## config.mk

```make
export PLATFORM = asap7
export DESIGN_NAME = calc_seq_core_flat
export DESIGN_NICKNAME = d
export VERILOG_FILES = /design/src/rtl/calc_seq_if.sv /design/src/rtl/calc_seq_core.sv /design/src/flat_wrapper.sv
export SDC_FILE = /design/constraint.sdc
export NUM_CORES = 1
export LEC_CHECK = 0
export BUFFER_PORTS_ARGS = -buffer_cell BUFx4_ASAP7_75t_R
export CAP_MARGIN = 20
export CORE_AREA = 3 3 18.6 18.8
export CORNER = BC
export CTS_BUF_LIST = BUFx8_ASAP7_75t_R
export CTS_CLUSTER_DIAMETER = 10
export DETAILED_ROUTE_END_ITERATION = 12
export DIE_AREA = 0 0 21.6 21.8
export PLACE_DENSITY_LB_ADDON = 0.08
export SLEW_MARGIN = 0
export SYNTH_ARGS = -nofsm -noshare
export SYNTH_HDL_FRONTEND = slang
export SYNTH_SLANG_ARGS = --single-unit
```

## constraint.sdc

```tcl
# times in ps, capacitances in fF
create_clock -name clk16M -period 440 [get_ports clk16M]
set_input_delay 44 -clock clk16M [delete_from_list [all_inputs] [get_ports clk16M]]
set_output_delay 44 -clock clk16M [all_outputs]
set_load 3 [all_outputs]
```

## src/rtl/calc_seq_if.sv

```systemverilog
// Operand/op request and result bus between the operand registers and calc_seq_core.
interface calc_seq_if #(
  parameter int unsigned W      = 8,
  parameter int unsigned DIGITS = 4
) ();

  logic                  start;
  logic [1:0]            op;
  logic [W-1:0]          a;
  logic [W-1:0]          b;
  logic                  busy;
  logic                  done;
  logic [2*W-1:0]        result;
  logic [4*DIGITS-1:0]   bcd;
  logic [DIGITS-1:0]     dp;
  logic                  neg;
  logic                  div_err;
  logic                  ovf;

  modport master (
    output start, op, a, b,
    input  busy, done, result, bcd, dp, neg, div_err, ovf
  );

  modport slave (
    input  start, op, a, b,
    output busy, done, result, bcd, dp, neg, div_err, ovf
  );

endinterface

```

## src/rtl/calc_seq_core.sv

```systemverilog
// Sequential calculator core: add/sub/shift-add mul/restoring div, then
// double-dabble to BCD with decimal-point, sign, overflow and div-by-zero flags.
module calc_seq_core #(
  parameter int unsigned W      = 8,
  parameter int unsigned DIGITS = 4,
  parameter int unsigned FRAC   = 1
) (
  input  logic      clk16M,
  input  logic      rst,
  calc_seq_if.slave bus
);

  localparam int unsigned W2 = 2 * W;
  localparam int unsigned BW = 4 * DIGITS;
  localparam int unsigned CW = $clog2(W2) + 1;

  function automatic logic [63:0] pow10(input int unsigned n);
    logic [63:0] p;
    p = 64'd1;
    for (int unsigned i = 0; i < n; i++) p = p * 64'd10;
    return p;
  endfunction

  localparam logic [W2-1:0]     FRAC_SCALE = W2'(pow10(FRAC));
  localparam logic [63:0]       OVF_LIMIT  = pow10(DIGITS);
  localparam logic [BW-1:0]     NINES      = {DIGITS{4'h9}};
  localparam logic [DIGITS-1:0] DP_DIV     = DIGITS'(1) << FRAC;

  localparam logic [1:0] OP_ADD = 2'd0;
  localparam logic [1:0] OP_SUB = 2'd1;
  localparam logic [1:0] OP_MUL = 2'd2;
  localparam logic [1:0] OP_DIV = 2'd3;

  typedef enum logic [1:0] {IDLE, CALC, CONV, DONE} state_t;

  state_t          state;
  logic [CW-1:0]   cnt;
  logic [1:0]      op_q;
  logic [W-1:0]    a_q;
  logic [W-1:0]    b_q;      // divisor, or multiplier shifted right during mul
  logic [W2-1:0]   res_q;    // mul accumulator / div quotient / final magnitude
  logic [W2-1:0]   sh_q;     // mul multiplicand, div dividend, then binary fed to BCD
  logic [W-1:0]    rem_q;
  logic [BW-1:0]   bcd_q;
  logic            neg_q;

  logic [W2-1:0]   add_c;
  logic [W2-1:0]   sub_c;
  logic [W2-1:0]   mul_acc_c;
  logic [W:0]      div_sh_c;
  logic            div_ge_c;
  logic [W-1:0]    div_rem_c;
  logic [W2-1:0]   quo_c;
  logic [BW-1:0]   dd_adj_c;
  logic [BW-1:0]   dd_next_c;
  logic            ovf_c;

  // Datapath step for each op plus one double-dabble step (adjust, then shift)
  always_comb begin
    add_c     = W2'(a_q) + W2'(b_q);
    sub_c     = (a_q >= b_q) ? W2'(a_q - b_q) : W2'(b_q - a_q);
    mul_acc_c = res_q + (b_q[0] ? sh_q : '0);
    div_sh_c  = {rem_q, sh_q[W2-1]};
    div_ge_c  = (div_sh_c >= {1'b0, b_q});
    div_rem_c = div_ge_c ? W'(div_sh_c - {1'b0, b_q}) : W'(div_sh_c);
    quo_c     = {res_q[W2-2:0], div_ge_c};
    dd_adj_c  = bcd_q;
    for (int i = 0; i < int'(DIGITS); i++) begin
      if (bcd_q[4*i +: 4] >= 4'd5) dd_adj_c[4*i +: 4] = bcd_q[4*i +: 4] + 4'd3;
    end
    dd_next_c = BW'({dd_adj_c, sh_q[W2-1]});
    ovf_c     = (64'(res_q) >= OVF_LIMIT);
  end

  // Sequencer: IDLE -> CALC -> CONV -> DONE, outputs loaded on entry to DONE
  always_ff @(posedge clk16M or negedge rst) begin
    if (!rst) begin
      state       <= IDLE;
      cnt         <= '0;
      op_q        <= OP_ADD;
      a_q         <= '0;
      b_q         <= '0;
      res_q       <= '0;
      sh_q        <= '0;
      rem_q       <= '0;
      bcd_q       <= '0;
      neg_q       <= 1'b0;
      bus.busy    <= 1'b0;
      bus.done    <= 1'b0;
      bus.result  <= '0;
      bus.bcd     <= '0;
      bus.dp      <= '0;
      bus.neg     <= 1'b0;
      bus.div_err <= 1'b0;
      bus.ovf     <= 1'b0;
    end else begin
      case (state)
        IDLE: begin
          if (bus.start) begin
            op_q     <= bus.op;
            a_q      <= bus.a;
            b_q      <= bus.b;
            cnt      <= '0;
            res_q    <= '0;
            rem_q    <= '0;
            bcd_q    <= '0;
            neg_q    <= 1'b0;
            bus.busy <= 1'b1;
            sh_q     <= (bus.op == OP_DIV) ? W2'(bus.a) * FRAC_SCALE : W2'(bus.a);
            if (bus.op == OP_DIV && bus.b == '0) begin
              // Divide by zero skips straight to DONE with only the error flag set
              state       <= DONE;
              bus.done    <= 1'b1;
              bus.result  <= '0;
              bus.bcd     <= '0;
              bus.dp      <= '0;
              bus.neg     <= 1'b0;
              bus.div_err <= 1'b1;
              bus.ovf     <= 1'b0;
            end else begin
              state <= CALC;
            end
          end
        end

        CALC: begin
          case (op_q)
            OP_ADD: begin
              res_q <= add_c;
              sh_q  <= add_c;
              cnt   <= '0;
              state <= CONV;
            end
            OP_SUB: begin
              res_q <= sub_c;
              sh_q  <= sub_c;
              neg_q <= (a_q < b_q);
              cnt   <= '0;
              state <= CONV;
            end
            OP_MUL: begin
              res_q <= mul_acc_c;
              sh_q  <= sh_q << 1;
              b_q   <= b_q >> 1;
              cnt   <= cnt + CW'(1);
              if (cnt == CW'(W - 1)) begin
                sh_q  <= mul_acc_c;
                cnt   <= '0;
                state <= CONV;
              end
            end
            default: begin
              rem_q <= div_rem_c;
              res_q <= quo_c;
              sh_q  <= sh_q << 1;
              cnt   <= cnt + CW'(1);
              if (cnt == CW'(W2 - 1)) begin
                sh_q  <= quo_c;
                cnt   <= '0;
                state <= CONV;
              end
            end
          endcase
        end

        CONV: begin
          bcd_q <= dd_next_c;
          sh_q  <= sh_q << 1;
          cnt   <= cnt + CW'(1);
          if (cnt == CW'(W2 - 1)) begin
            cnt         <= '0;
            state       <= DONE;
            bus.done    <= 1'b1;
            bus.result  <= res_q;
            bus.bcd     <= ovf_c ? NINES : dd_next_c;
            bus.dp      <= (op_q == OP_DIV) ? DP_DIV : '0;
            bus.neg     <= neg_q;
            bus.div_err <= 1'b0;
            bus.ovf     <= ovf_c;
          end
        end

        DONE: begin
          bus.done <= 1'b0;
          bus.busy <= 1'b0;
          state    <= IDLE;
        end

        default: state <= IDLE;
      endcase
    end
  end

endmodule

```

## src/flat_wrapper.sv

```systemverilog
// flat-port wrapper written by rule: the top's interface ports become plain ports
module calc_seq_core_flat 
#(
  parameter int unsigned W      = 8,
  parameter int unsigned DIGITS = 4,
  parameter int unsigned FRAC   = 1
)
  (clk16M, rst, bus_start, bus_op, bus_a, bus_b, bus_busy, bus_done, bus_result, bus_bcd, bus_dp, bus_neg, bus_div_err, bus_ovf);
  calc_seq_if #(.W(W), .DIGITS(DIGITS)) bus_i ();
  input  logic clk16M;
  input  logic rst;
  input wire logic [$bits(bus_i.start)-1:0] bus_start;
  input wire logic [$bits(bus_i.op)-1:0] bus_op;
  input wire logic [$bits(bus_i.a)-1:0] bus_a;
  input wire logic [$bits(bus_i.b)-1:0] bus_b;
  output wire logic [$bits(bus_i.busy)-1:0] bus_busy;
  output wire logic [$bits(bus_i.done)-1:0] bus_done;
  output wire logic [$bits(bus_i.result)-1:0] bus_result;
  output wire logic [$bits(bus_i.bcd)-1:0] bus_bcd;
  output wire logic [$bits(bus_i.dp)-1:0] bus_dp;
  output wire logic [$bits(bus_i.neg)-1:0] bus_neg;
  output wire logic [$bits(bus_i.div_err)-1:0] bus_div_err;
  output wire logic [$bits(bus_i.ovf)-1:0] bus_ovf;
  assign bus_i.start = bus_start;
  assign bus_i.op = bus_op;
  assign bus_i.a = bus_a;
  assign bus_i.b = bus_b;
  assign bus_busy = bus_i.busy;
  assign bus_done = bus_i.done;
  assign bus_result = bus_i.result;
  assign bus_bcd = bus_i.bcd;
  assign bus_dp = bus_i.dp;
  assign bus_neg = bus_i.neg;
  assign bus_div_err = bus_i.div_err;
  assign bus_ovf = bus_i.ovf;
  calc_seq_core #(.W(W), .DIGITS(DIGITS), .FRAC(FRAC)) u_core (.clk16M(clk16M), .rst(rst), .bus(bus_i));
endmodule
```

-- Yosys cells after proc, flatten, opt, wreduce, memory -nomap -nowiden
Index checks and enable logic that the tools add are counted.
- memories: 0
- ROM bits: 0
- flip-flop bits (word level): 123
- RAM bits: 0
- word-level logic and storage cells: 140
- bits in latches: 0
- multiply operators: 1
- add/sub/neg operators: 10
- bitwise logic cells: 0
- eq/ne operators: 17
- reductions and logical operators: 22
- muxes and demuxes: 64
- divide/modulo/power cells: 0
- shifts and indexed selects: 0
- order comparisons: 8
- operators by type and width (cell ; number):
    two-way mux 16 bit ; 11
    one-hot mux 16 bit (3 select lines) ; 3
    one-hot mux 16 bit (2 select lines) ; 4
    two-way mux 8 bit ; 5
    one-hot mux 8 bit (2 select lines) ; 2
    two-way mux 4 bit ; 6
    subtractor 8 x 8 -> 9 bit ; 2
    adder 16 bit ; 1
    >= comparator 16 x 14 -> 1 bit (second input constant) ; 1
    >= comparator 4 x 3 -> 1 bit (second input constant) ; 4
    two-way mux 5 bit ; 3
    one-hot mux 5 bit (3 select lines) ; 1
    adder 4 x 2 -> 4 bit (second input constant) ; 3
    two-way mux 12 bit ; 1
    two-way mux 2 bit ; 6
    AND reduction 4 bit ; 3
    multiplier 8 x 3 -> 11 bit (second input constant) ; 1
    two-way mux 1 bit ; 11
    equality test 2 bit (second input constant) ; 5
    one-hot mux 1 bit (2 select lines) ; 5
    one-hot mux 5 bit (2 select lines) ; 1
    AND reduction 2 bit ; 5
    adder 8 x 8 -> 9 bit ; 1
    >= comparator 9 x 8 -> 1 bit ; 1
    other kinds (25) ; 36

-- Logic depth before layout (Yosys ltp)
Gate-level depths: netlist (run 1).
- word-level depth: 5
- depth in mapped cells: 17

-- Worst setup path after synthesis (run 1)
Ideal clock, no wire load.
- kind: reg-to-reg
- from: register u_core.b_q[0]
- to: register u_core.rem_q[5]
- clock period less this slack: 371.0 ps
- buffers on the path: 2
- setup time: 15.7 ps
- data arrival time: 355.3 ps
- slack: 69.0 ps
- cell stages (with the launch flop): 18
- path through: DFFASRHQNx1 -> INVx1 -> BUFx2 -> NAND2x1 -> FAx1 -> FAx1 -> INVx1 -> MAJx2 -> MAJx2 -> MAJx2 -> MAJx2 -> FAx1 -> INVx1 -> NAND2x1 -> BUFx2 -> AND2x2 -> XNOR2x2 -> OAI22x1
- word-level cells in the longest chain between the ends: 4
- elaborated cells on any way between the ends: 5
- RTL lines (element ; RTL line ; text):
    start: declaration ; calc_seq_core.sv:40 ; logic [W-1:0] b_q;
    start signal: assignment ; calc_seq_core.sv:102 ; b_q <= bus.b;
    start signal: assignment ; calc_seq_core.sv:144 ; b_q <= b_q >> 1;
    subtractor 8 bit / >= comparator 9 x 8 -> 1 bit (equally long branches) ; calc_seq_core.sv:65, calc_seq_core.sv:64 ;
    two-way mux 8 bit (*) ; calc_seq_core.sv:65 ; div_rem_c = div_ge_c ? W'(div_sh_c - {1'b0, b_q}) : W'(div_sh_c);
    two-way mux 8 bit (*) ; calc_seq_core.sv:127 ; case (op_q)
    one-hot mux 8 bit (2 select lines) (*) ; calc_seq_core.sv:97 ; case (state)
    end signal: assignment ; calc_seq_core.sv:153 ; rem_q <= div_rem_c;
    end: declaration ; calc_seq_core.sv:43 ; logic [W-1:0] rem_q;
Every way passes the cells marked *; elsewhere a longest branch is shown, timed or not. The select of a mux whose other input is x is not followed.
A chain may end at the register's enable or synchronous reset.

-- Final worst setup path (run 1)
- from: register u_core.sh_q[15]
- to: register u_core.sh_q[0]
- word-level cells in the longest chain between the ends: 4
- RTL lines (element ; RTL line ; text):
    start: declaration ; calc_seq_core.sv:42 ; logic [W2-1:0] sh_q;
    start signal: assignment ; calc_seq_core.sv:109 ; sh_q <= (bus.op == OP_DIV) ? W2'(bus.a) * FRAC_SCALE : W2'(bus.a);
    start signal: assignment ; calc_seq_core.sv:136 ; sh_q <= sub_c;
    start signal: assignment ; calc_seq_core.sv:143 ; sh_q <= sh_q << 1;
    >= comparator 9 x 8 -> 1 bit ; calc_seq_core.sv:64 ; div_ge_c = (div_sh_c >= {1'b0, b_q});
    two-way mux 16 bit ; calc_seq_core.sv:157 ; if (cnt == CW'(W2 - 1)) begin
    one-hot mux 16 bit (3 select lines) ; calc_seq_core.sv:127 ;
    one-hot mux 16 bit (3 select lines) ; calc_seq_core.sv:97 ;
Every way passes these cells.

==> impl_metrics.env, run 1 <==
export IMPL_outcome="complete, no violations"
export IMPL_die_footprint_sq_um=471
export IMPL_num_vias=10450
export IMPL_max_clock_path_buffers=2
export IMPL_timing_max_cap_violations=0
export IMPL_synth_top_cells_by_area="DFFASRHQNx1 (33%), AO21x1 (7.0%), XNOR2x2 (5.2%)"
export IMPL_layout_drive_gt1_share_pct=31.8
export IMPL_mappedNetlistArea_sq_um=138
export IMPL_drt_pre_antenna_iters=4
export IMPL_dr_first_iter_drc_count=331
export IMPL_path_max_fanout=11
export IMPL_number_of_global_route_vias_before_repair=8974
export IMPL_htreeDepth=4
export IMPL_place_port_buffers=58
export IMPL_tritoncts="done"
export IMPL_finalWeightedCongestion=0.590
export IMPL_timing_final_hold_violations=0
export IMPL_cts_buffers_inserted=17
export IMPL_ys_types=50
export IMPL_transition_time_at_the_pin_with_the_least_slew_margin_ps=257
export IMPL_die_w_microns=21.6
export IMPL_detail_route_drc_violations=0
export IMPL_postSynthAreaPerCell_sq_um=0.132
export IMPL_synth_top_area_cell="DFFASRHQNx1"
export IMPL_synth_seq_area_share_pct=32.9
export IMPL_final_min_period_over_clock_period_pct=85.9
export IMPL_pin_count_of_the_biggest_net_entering_global_routing=121
export IMPL_synth_ff_latch_count=120
export IMPL_synthDominantCellAreaShare_pct=32.9
export IMPL_cp_data_required_time_ps=474
export IMPL_ir_drop_mv=7.04
export IMPL_fillerInstances=1332
export IMPL_worstSkewPairLatency_ps=50
export IMPL_track_usage_pct=8.40
export IMPL_cts_resized_gates=0
export IMPL_cts_sink_count=120
export IMPL_die_height_microns=21.8
export IMPL_final_setup_tns_ps=0
export IMPL_power_uw=3580
export IMPL_ctsRootBufferMaster="BUFx8"
export IMPL_dp_cells=1266
export IMPL_max_clock_freq_ghz=2.65
export IMPL_number_of_standard_cell_rows_in_the_floorplan=57
export IMPL_fin_skew_ps=4.15
export IMPL_remaining_overflow_grt=0
export IMPL_core_sq_um=239
export IMPL_slew_headroom_pct=19.6
export IMPL_worst_setup_hold_path_clk_slew_ps=15
export IMPL_min_delay_path_class="input port to flip-flop"
export IMPL_first_pass_grt_wire_length_microns=5070
export IMPL_buffers_inserted_during_post_cts_setup_optimization=0
export IMPL_critPathArrivalTime_ps=412
export IMPL_syn_instance_count=1047
export IMPL_synthFlopType="DFFASRHQNx1"
export IMPL_place_hpwl_microns=2420
export IMPL_worst_setup_path_end_kind="flip-flop"
export IMPL_num_antenna_cells=0
export IMPL_criticalPathCategory="flip-flop to flip-flop"
export IMPL_cts_hold_buffers_added=0
export IMPL_finalNetCount=1206
export IMPL_instances_no_fill=1298
export IMPL_detail_route_vias_per_cell=8.05
export IMPL_final_min_clock_period_ps=378
export IMPL_setup_viol=0
export IMPL_start_kind="flip-flop"
export IMPL_total_area_of_multi_input_combinational_cells_sq_um=81.1
export IMPL_postLayoutCoreUtil_pct=63.5
export IMPL_final_seq_area_sq_um=45.5
export IMPL_powerDensity_mw_per_mm2=23500
export IMPL_yosysWarningCount=1
export IMPL_fraction_of_registers_with_async_set_reset_pct=100
export IMPL_syn2layout_area_growth_pct=10.1
export IMPL_floorplan_io_pins=62
export IMPL_route_antenna_remaining_nets=0
export IMPL_detail_route_wl_per_cell_microns=2.56
export IMPL_drt_wl_total_microns=3330
export IMPL_power_static_leakage_uw=0.0828
export IMPL_initial_utilization_pct=57.7
export IMPL_unrepaired_setup_endpoints_after_global_routing="no"
export IMPL_report_final_slew_viol_count=0
cell usage in the layout, fill, tap and decap left out, types with 8 or more instances in the layout:
cell	count
AND2x2	42
AND3x1	45
AO21x1	111
AO221x1	9
AO32x1	13
AOI21x1	13
BUFx3	9
BUFx4	58
BUFx8	17
DFFASRHQNx1	120
FAx1	14
INVx1	104
MAJx2	28
NAND2x1	60
NOR2x1	63
OA211x2	28
OA21x2	44
OA222x2	9
OA22x2	15
OAI21x1	34
OAI22x1	20
OR2x2	29
OR3x1	42
OR4x1	8
TIEHIx1	120
XNOR2x2	45
XOR2x2	10
path summary, 6_finish.rpt:
path,start,endpoint,slack [ps],cells after the start
min reg2reg,u_core.bus.result[8],u_core.bus.result[8],38,1
min,bus_b[7],u_core.b_q[7],13,2
max in group asynchronous,rst,u_core.cnt[0],341,1
max reg2reg,u_core.sh_q[15],u_core.sh_q[0],62,15
max,u_core.sh_q[15],u_core.sh_q[0],62,15
min in group asynchronous,rst,u_core.bus.bcd[10],28,1
cell type report:
class                   count  share of cell area, %
flip-flops and latches    120                   29.9
clock buffers              17                   1.96
inverters                 111                   3.28
repair buffers             67                   4.41
well taps                 114                   2.19
tie cells                 123                   3.54
clock inverters            15                   1.35
multi-input cells         731                   53.4
power breakdown:
part / switching, uW / internal [uW] / leakage (uW)
combinational: 1170 / 1150 / 0.0661
clock: 202 / 198 / 0.00369
sequential: 288 / 573 / 0.0130
total: 1660 / 1920 / 0.0828
logic make-up after synthesis:
family	count (synthesis)	share of synthesized area (%)
flip-flops	120	32.9
AND/OR/NAND/NOR	304	19.8
buffers and inverters	194	8.24
XOR/XNOR	57	6.64
adder cells (fa/ha/maj)	42	4.73
AO/OA/AOI/OAI	328	27.6
other	2	0.0634
worst max-delay path: stages (launching register included):
cell and delay [ps]:
DFFASRHQNx1 58, NAND2x1 19, FAx1 20, FAx1 22, INVx1 17, MAJx2 23
MAJx2 22, MAJx2 21, MAJx2 21, FAx1 15, INVx1 19, NAND2x1 38
AO32x1 23, OA21x2 16, AO21x1 12, OA21x2 15
Yosys cell counts, drive strengths merged (13+ instances only):
| library cell | instances |
|---|---|
| AOI21 | 13 |
| DFFASRHQN | 120 |
| OAI21 | 34 |
| OA22 | 15 |
| OR2 | 29 |
| NAND2 | 61 |
| AND3 | 46 |
| OAI22 | 20 |
| AO32 | 13 |
| BUF | 83 |
| NOR2 | 63 |
| OA211 | 28 |
| AND2 | 43 |
| XNOR2 | 47 |
| INV | 111 |
| FA | 14 |
| OR3 | 42 |
| MAJ | 28 |
| OA21 | 44 |
| AO21 | 111 |
layer usage:
metal	share of wire [%]	vias to the layer above	track usage [%]	wire length, microns
M7	0	-	0	0
M3	50	781	17.2	1660
M6	0	0	0	0
M4	13	76	2.94	447
M1	-	3726	-	-
M5	1.7	0	1.30	55
M2	35	5867	19.3	1160
sequential cells by signal, indices dropped and copies added (netlist names):
register / count
u_core.bus.div_err: 1
u_core.res_q: 16
u_core.bus.dp: 1
u_core.bus.busy: 1
u_core.op_q: 2
u_core.state: 2
u_core.bus.bcd: 16
u_core.neg_q: 1
u_core.bcd_q: 16
u_core.bus.ovf: 1
u_core.bus.done: 1
u_core.rem_q: 8
u_core.sh_q: 16
u_core.bus.neg: 1
u_core.bus.result: 16
u_core.cnt: 5
u_core.a_q: 8
u_core.b_q: 8
through the flow:
step | setup slack (ps) | instance area, sq um | hold slack, ps
5_1_grt | 49.6 | 152 | 11.9
2_1_floorplan | 69.0 | 143 | 27.1
4_1_cts | 63.3 | 152 | 13.0
6_report | 62.2 | 152 | 13.2
3_3_place_gp | 74.0 | 147 | 37.9
3_5_place_dp | 66.7 | 147 | 38.2
Note: power is estimated with default switching activity, not from simulation.
==> inputs of run 2 (changes only) <==
Settings changed: CORE_AREA 3 3 18.6 18.8 to 3 3 18 18.2, DIE_AREA 0 0 21.6 21.8 to 0 0 21 21.2.
==> run 2 against run 1 <==
Net effect:
- cell count down 0.23%
- worst hold slack improved by 1.6 ps
- non-clock buffer count increased by 1
- core utilization rose by 4.6 points
- critical endpoint unchanged
- largest power group unchanged
- highest routed layer is now M6
==> impl_metrics.env, run 2 (same netlist as run 1, synthesis figures left out) <==
export IMPL_start_kind="flip-flop"
export IMPL_layout_drive_gt1_share_pct=31.7
export IMPL_ir_drop_mv=6.37
export IMPL_path_max_fanout=11
export IMPL_num_vias=10471
export IMPL_report_final_slew_viol_count=0
export IMPL_slew_headroom_pct=16.9
export IMPL_finalWeightedCongestion=0.589
export IMPL_final_setup_tns_ps=0
export IMPL_max_clock_path_buffers=2
export IMPL_number_of_standard_cell_rows_in_the_floorplan=55
export IMPL_final_min_clock_period_ps=375
export IMPL_power_static_leakage_uw=0.0829
export IMPL_m4_wirelength_microns=441
export IMPL_die_height_microns=21.2
export IMPL_place_hpwl_microns=2400
export IMPL_cts_buffers_inserted=17
export IMPL_final_min_period_over_clock_period_pct=85.2
export IMPL_detail_route_drc_violations=0
export IMPL_cts_hold_buffers_added=0
export IMPL_syn2layout_area_growth_pct=9.65
export IMPL_unrepaired_setup_endpoints_after_global_routing="no"
export IMPL_num_antenna_cells=0
export IMPL_htreeDepth=4
export IMPL_timing_final_hold_violations=0
export IMPL_floorplan_io_pins=62
export IMPL_first_pass_grt_wire_length_microns=4990
export IMPL_number_of_global_route_vias_before_repair=8912
export IMPL_detail_route_wirelength_m2_microns=1140
export IMPL_final_design_area_no_fill_sq_um=151
export IMPL_worst_setup_path_end_kind="flip-flop"
export IMPL_transition_time_at_the_pin_with_the_least_slew_margin_ps=266
export IMPL_min_delay_path_class="input port to flip-flop"
export IMPL_drt_wl_total_microns=3280
export IMPL_die_w_microns=21
export IMPL_die_footprint_sq_um=445
export IMPL_setup_viol=0
export IMPL_max_clock_freq_ghz=2.67
export IMPL_mostFrequentLayoutCells="DFFASRHQNx1 (120), TIEHIx1 (120), AO21x1 (111)"
export IMPL_track_usage_pct=8.70
export IMPL_cp_data_required_time_ps=473
export IMPL_critPathArrivalTime_ps=408
export IMPL_worstSkewPairLatency_ps=50
export IMPL_criticalPathCategory="flip-flop to flip-flop"
export IMPL_drt_pre_antenna_iters=4
export IMPL_worst_setup_hold_path_clk_slew_ps=13
export IMPL_finalNetCount=1207
export IMPL_detailroute_wirelength_m3_microns=1610
export IMPL_timing_max_cap_violations=0
export IMPL_route_antenna_remaining_nets=0
export IMPL_cts_sink_count=120
export IMPL_detail_route_wl_per_cell_microns=2.53
export IMPL_remaining_overflow_grt=0
export IMPL_buffers_inserted_during_post_cts_setup_optimization=0
export IMPL_tritoncts="done"
export IMPL_detail_route_vias_per_cell=8.09
export IMPL_outcome="complete, no violations"
export IMPL_dpl_cell_area_sq_um=147
export IMPL_dr_first_iter_drc_count=379
export IMPL_initial_utilization_pct=62.2
export IMPL_r2r_slack_ps=65
export IMPL_fin_skew_ps=4.95
export IMPL_place_port_buffers=58
export IMPL_powerDensity_mw_per_mm2=23600
export IMPL_ctsRootBufferMaster="BUFx8"
export IMPL_cts_resized_gates=0
export IMPL_core_sq_um=222
export IMPL_pin_count_of_the_biggest_net_entering_global_routing=121
-- run 2: path summary, 6_finish.rpt --
kind                                           start                    to  cells after the start
worst max-delay path                   u_core.b_q[1]        u_core.sh_q[0]                     14
worst min-delay path                       bus_op[1]        u_core.op_q[1]                      2
worst max register to register         u_core.b_q[1]        u_core.sh_q[0]                     14
worst min register to register  u_core.bus.result[0]  u_core.bus.result[0]                      1
max in group asynchronous                        rst         u_core.b_q[3]                      1
min in group asynchronous                        rst    u_core.bus.bcd[10]                      1
-- run 2: per-layer routing --
layer | vias up | track usage [%] | share of wire (%)
M1 | 3726 | - | -
M2 | 5836 | 20.2 | 35
M3 | 819 | 17.4 | 49
M4 | 88 | 2.66 | 13
M5 | 2 | 2.06 | 2.6
M6 | 0 | 0 | 0.031
M7 | - | 0 | 0
-- run 2: metrics by stage --
step	setup slack (ps)	utilization (%)	instances	total power, uW	hold slack, ps
after floorplan	69.0	-	1168	2930	27.1
after global placement	74.8	66.2	1263	3140	37.9
after detailed placement	69.9	66.2	1263	3160	38.2
after CTS	66.4	68.2	1295	3560	13.1
after global routing	52.4	68.2	1295	3680	12.6
final	65.2	68.2	1295	3570	14.8
-- run 2: worst max-delay path, stage by stage, from the launching register on --
cell and delay (ps):
DFFASRHQNx1 66, FAx1 30, FAx1 23, INVx1 17, MAJx2 23, MAJx2 22
MAJx2 21, MAJx2 21, FAx1 15, INVx1 18, NAND2x1 37, AO32x1 23
OA21x2 15, AO21x1 11, OA21x2 15
-- run 2: layout make-up --
class	instances	area, sq um
well taps	110	3.21
fillers	1238	70.7
repair buffers	68	6.79
multi-input cells	731	81.1
tie cells	123	5.38
flip-flops and latches	120	45.5
clock inverters	12	0.919
inverters	111	4.99
clock buffers	20	3.50
-- run 2: report_power, final --
part / switching (uW) / internal [uW]
combinational: 1160 / 1140
sequential: 297 / 574
clock: 178 / 218
==> inputs of run 3 (changes only) <==
Settings changed: PLACE_DENSITY set to 0.88, PLACE_DENSITY_LB_ADDON 0.08 to not set.
==> run 3 against run 2 <==
Net effect:
- clock-buffer cell count decreased by 3
- critical path type unchanged
- first-iteration DRC count fell by 40%
- wire length is 1.2% lower
==> impl_metrics.env, run 3 (same netlist as run 1, synthesis figures left out) <==
export IMPL_mostFrequentLayoutCells="DFFASRHQNx1 (120), TIEHIx1 (120), AO21x1 (111)"
export IMPL_outcome="complete, no violations"
export IMPL_final_min_period_over_clock_period_pct=85.5
export IMPL_final_min_clock_period_ps=376
export IMPL_critical_path_cell_count=14
export IMPL_finalWeightedCongestion=0.608
export IMPL_critPathLaunch="u_core.b_q[1]"
export IMPL_max_clock_path_buffers=2
export IMPL_power_static_leakage_uw=0.0826
export IMPL_holdPathStages=2
export IMPL_ctsRootBufferMaster="BUFx8"
export IMPL_die_w_microns=21
export IMPL_core_sq_um=222
export IMPL_route_antenna_remaining_nets=0
export IMPL_critPathArrivalTime_ps=412
export IMPL_die_footprint_sq_um=445
export IMPL_drt_pre_antenna_iters=4
export IMPL_path_max_fanout=11
export IMPL_track_usage_pct=8.53
export IMPL_critical_path_max_stage_delay_ps=65
export IMPL_num_antenna_cells=0
export IMPL_crit_buf_inv=2
export IMPL_start_kind="flip-flop"
export IMPL_unrepaired_setup_endpoints_after_global_routing="no"
export IMPL_first_pass_grt_wire_length_microns=4930
export IMPL_place_port_buffers=58
export IMPL_buffers_inserted_during_post_cts_setup_optimization=0
export IMPL_worstSkewPairLatency_ps=51
export IMPL_finalNetCount=1206
export IMPL_cts_hold_buffers_added=0
export IMPL_syn2layout_area_growth_pct=9.75
export IMPL_worst_setup_hold_path_clk_slew_ps=13
export IMPL_worst_r2r_path_depth=14
export IMPL_dr_first_iter_drc_count=227
export IMPL_htreeDepth=4
export IMPL_cts_buffers_inserted=17
export IMPL_fin_skew_ps=6.19
export IMPL_report_final_slew_viol_count=0
export IMPL_worstPathCellList="FAx1 -> FAx1 -> INVx1 -> MAJx2 -> MAJx2 -> MAJx2 -> MAJx2 -> FAx1 -> INVx1 -> NAND2x1 -> AO32x1 -> OA21x2 -> AO21x1 -> OA21x2"
export IMPL_max_clock_freq_ghz=2.66
export IMPL_transition_time_at_the_pin_with_the_least_slew_margin_ps=261
export IMPL_cp_data_required_time_ps=476
export IMPL_setup_viol=0
export IMPL_initial_utilization_pct=62.2
export IMPL_detail_route_drc_violations=0
export IMPL_cts_resized_gates=0
export IMPL_detail_route_vias_per_cell=8.02
export IMPL_number_of_global_route_vias_before_repair=9053
export IMPL_floorplan_io_pins=62
export IMPL_drt_wl_total_microns=3240
export IMPL_timing_final_hold_violations=0
export IMPL_cts_sink_count=120
export IMPL_cp_endpoint="u_core.sh_q[0]"
export IMPL_criticalPathCategory="flip-flop to flip-flop"
export IMPL_pin_count_of_the_biggest_net_entering_global_routing=121
export IMPL_die_height_microns=21.2
export IMPL_fin_worst_hold_slack_ps=14.5
export IMPL_slew_headroom_pct=18.5
export IMPL_num_vias=10380
export IMPL_worst_setup_path_end_kind="flip-flop"
export IMPL_regToRegStartpoint="u_core.b_q[1]"
export IMPL_min_delay_path_class="input port to flip-flop"
export IMPL_ir_drop_mv=6.75
export IMPL_r2r_slack_ps=64
export IMPL_cpMaxStageDelayCell="DFFASRHQNx1"
export IMPL_detail_route_wl_per_cell_microns=2.50
export IMPL_final_setup_tns_ps=0
export IMPL_cp_top_family="adder cells"
export IMPL_remaining_overflow_grt=0
export IMPL_powerDensity_mw_per_mm2=23500
export IMPL_number_of_standard_cell_rows_in_the_floorplan=55
export IMPL_place_hpwl_microns=2370
export IMPL_crit_reg2reg_capture="u_core.sh_q[0]"
export IMPL_tritoncts="done"
export IMPL_layout_drive_gt1_share_pct=31.7
export IMPL_timing_max_cap_violations=0
export IMPL_cell_occurring_most_often_along_the_worst_timing_path="MAJx2"
export IMPL_fillerInstances=1141
-- run 3: cell type report --
type / instances / area [sq um] / area share (%)
Inverter: 111 / 4.99 / 3.29
Multi-Input combinational cell: 731 / 81.1 / 53.5
Clock inverter: 15 / 1.66 / 1.10
Sequential cell: 120 / 45.5 / 30.0
Tap cell: 110 / 3.21 / 2.12
Timing Repair Buffer: 67 / 6.71 / 4.43
Clock buffer: 17 / 2.97 / 1.96
Tie cell: 123 / 5.38 / 3.55
-- run 3: through the flow --
| step | worst slack [ps] | std cells | total power, uW | util [%] | cell area, sq um |
|---|---|---|---|---|---|
| 3_5_place_dp | 69.6 | 1262 | 3150 | 66.1 | 147 |
| 6_report | 64.0 | 1294 | 3560 | 68.2 | 152 |
| 5_1_grt | 53.0 | 1294 | 3660 | 68.2 | 152 |
| 4_1_cts | 65.9 | 1294 | 3530 | 68.2 | 152 |
| 3_3_place_gp | 75.4 | 1262 | 3120 | 66.1 | 147 |
| 2_1_floorplan | 69.0 | 1168 | 2930 | - | 143 |
-- run 3: routing by layer --
metal / vias up / share of wire [%] / global-route usage (%) / wire length, microns
M1: 3725 / - / - / -
M2: 5700 / 32 / 18.9 / 1030
M3: 875 / 50 / 17.6 / 1620
M4: 78 / 15 / 2.88 / 490
M5: 2 / 2.9 / 2.01 / 94
M6: 0 / 0.093 / 0 / 3
M7: - / 0 / 0 / 0
-- run 3: report_power, final --
group,total [uW],internal (uW),switching [uW]
sequential,864,574,290
combinational,2310,1140,1170
clock,385,194,191
-- run 3: worst min-delay path by stage --
stage          slack (ps)                  start                    end
3_5_place_dp           38  u_core.bus.result[14]  u_core.bus.result[14]
4_1_cts                13               bus_b[7]          u_core.b_q[7]
3_3_place_gp           38   u_core.bus.result[8]   u_core.bus.result[8]
5_1_grt                13               bus_b[7]          u_core.b_q[7]
6_report               14               bus_b[7]          u_core.b_q[7]
2_1_floorplan          27                    rst          u_core.a_q[0]
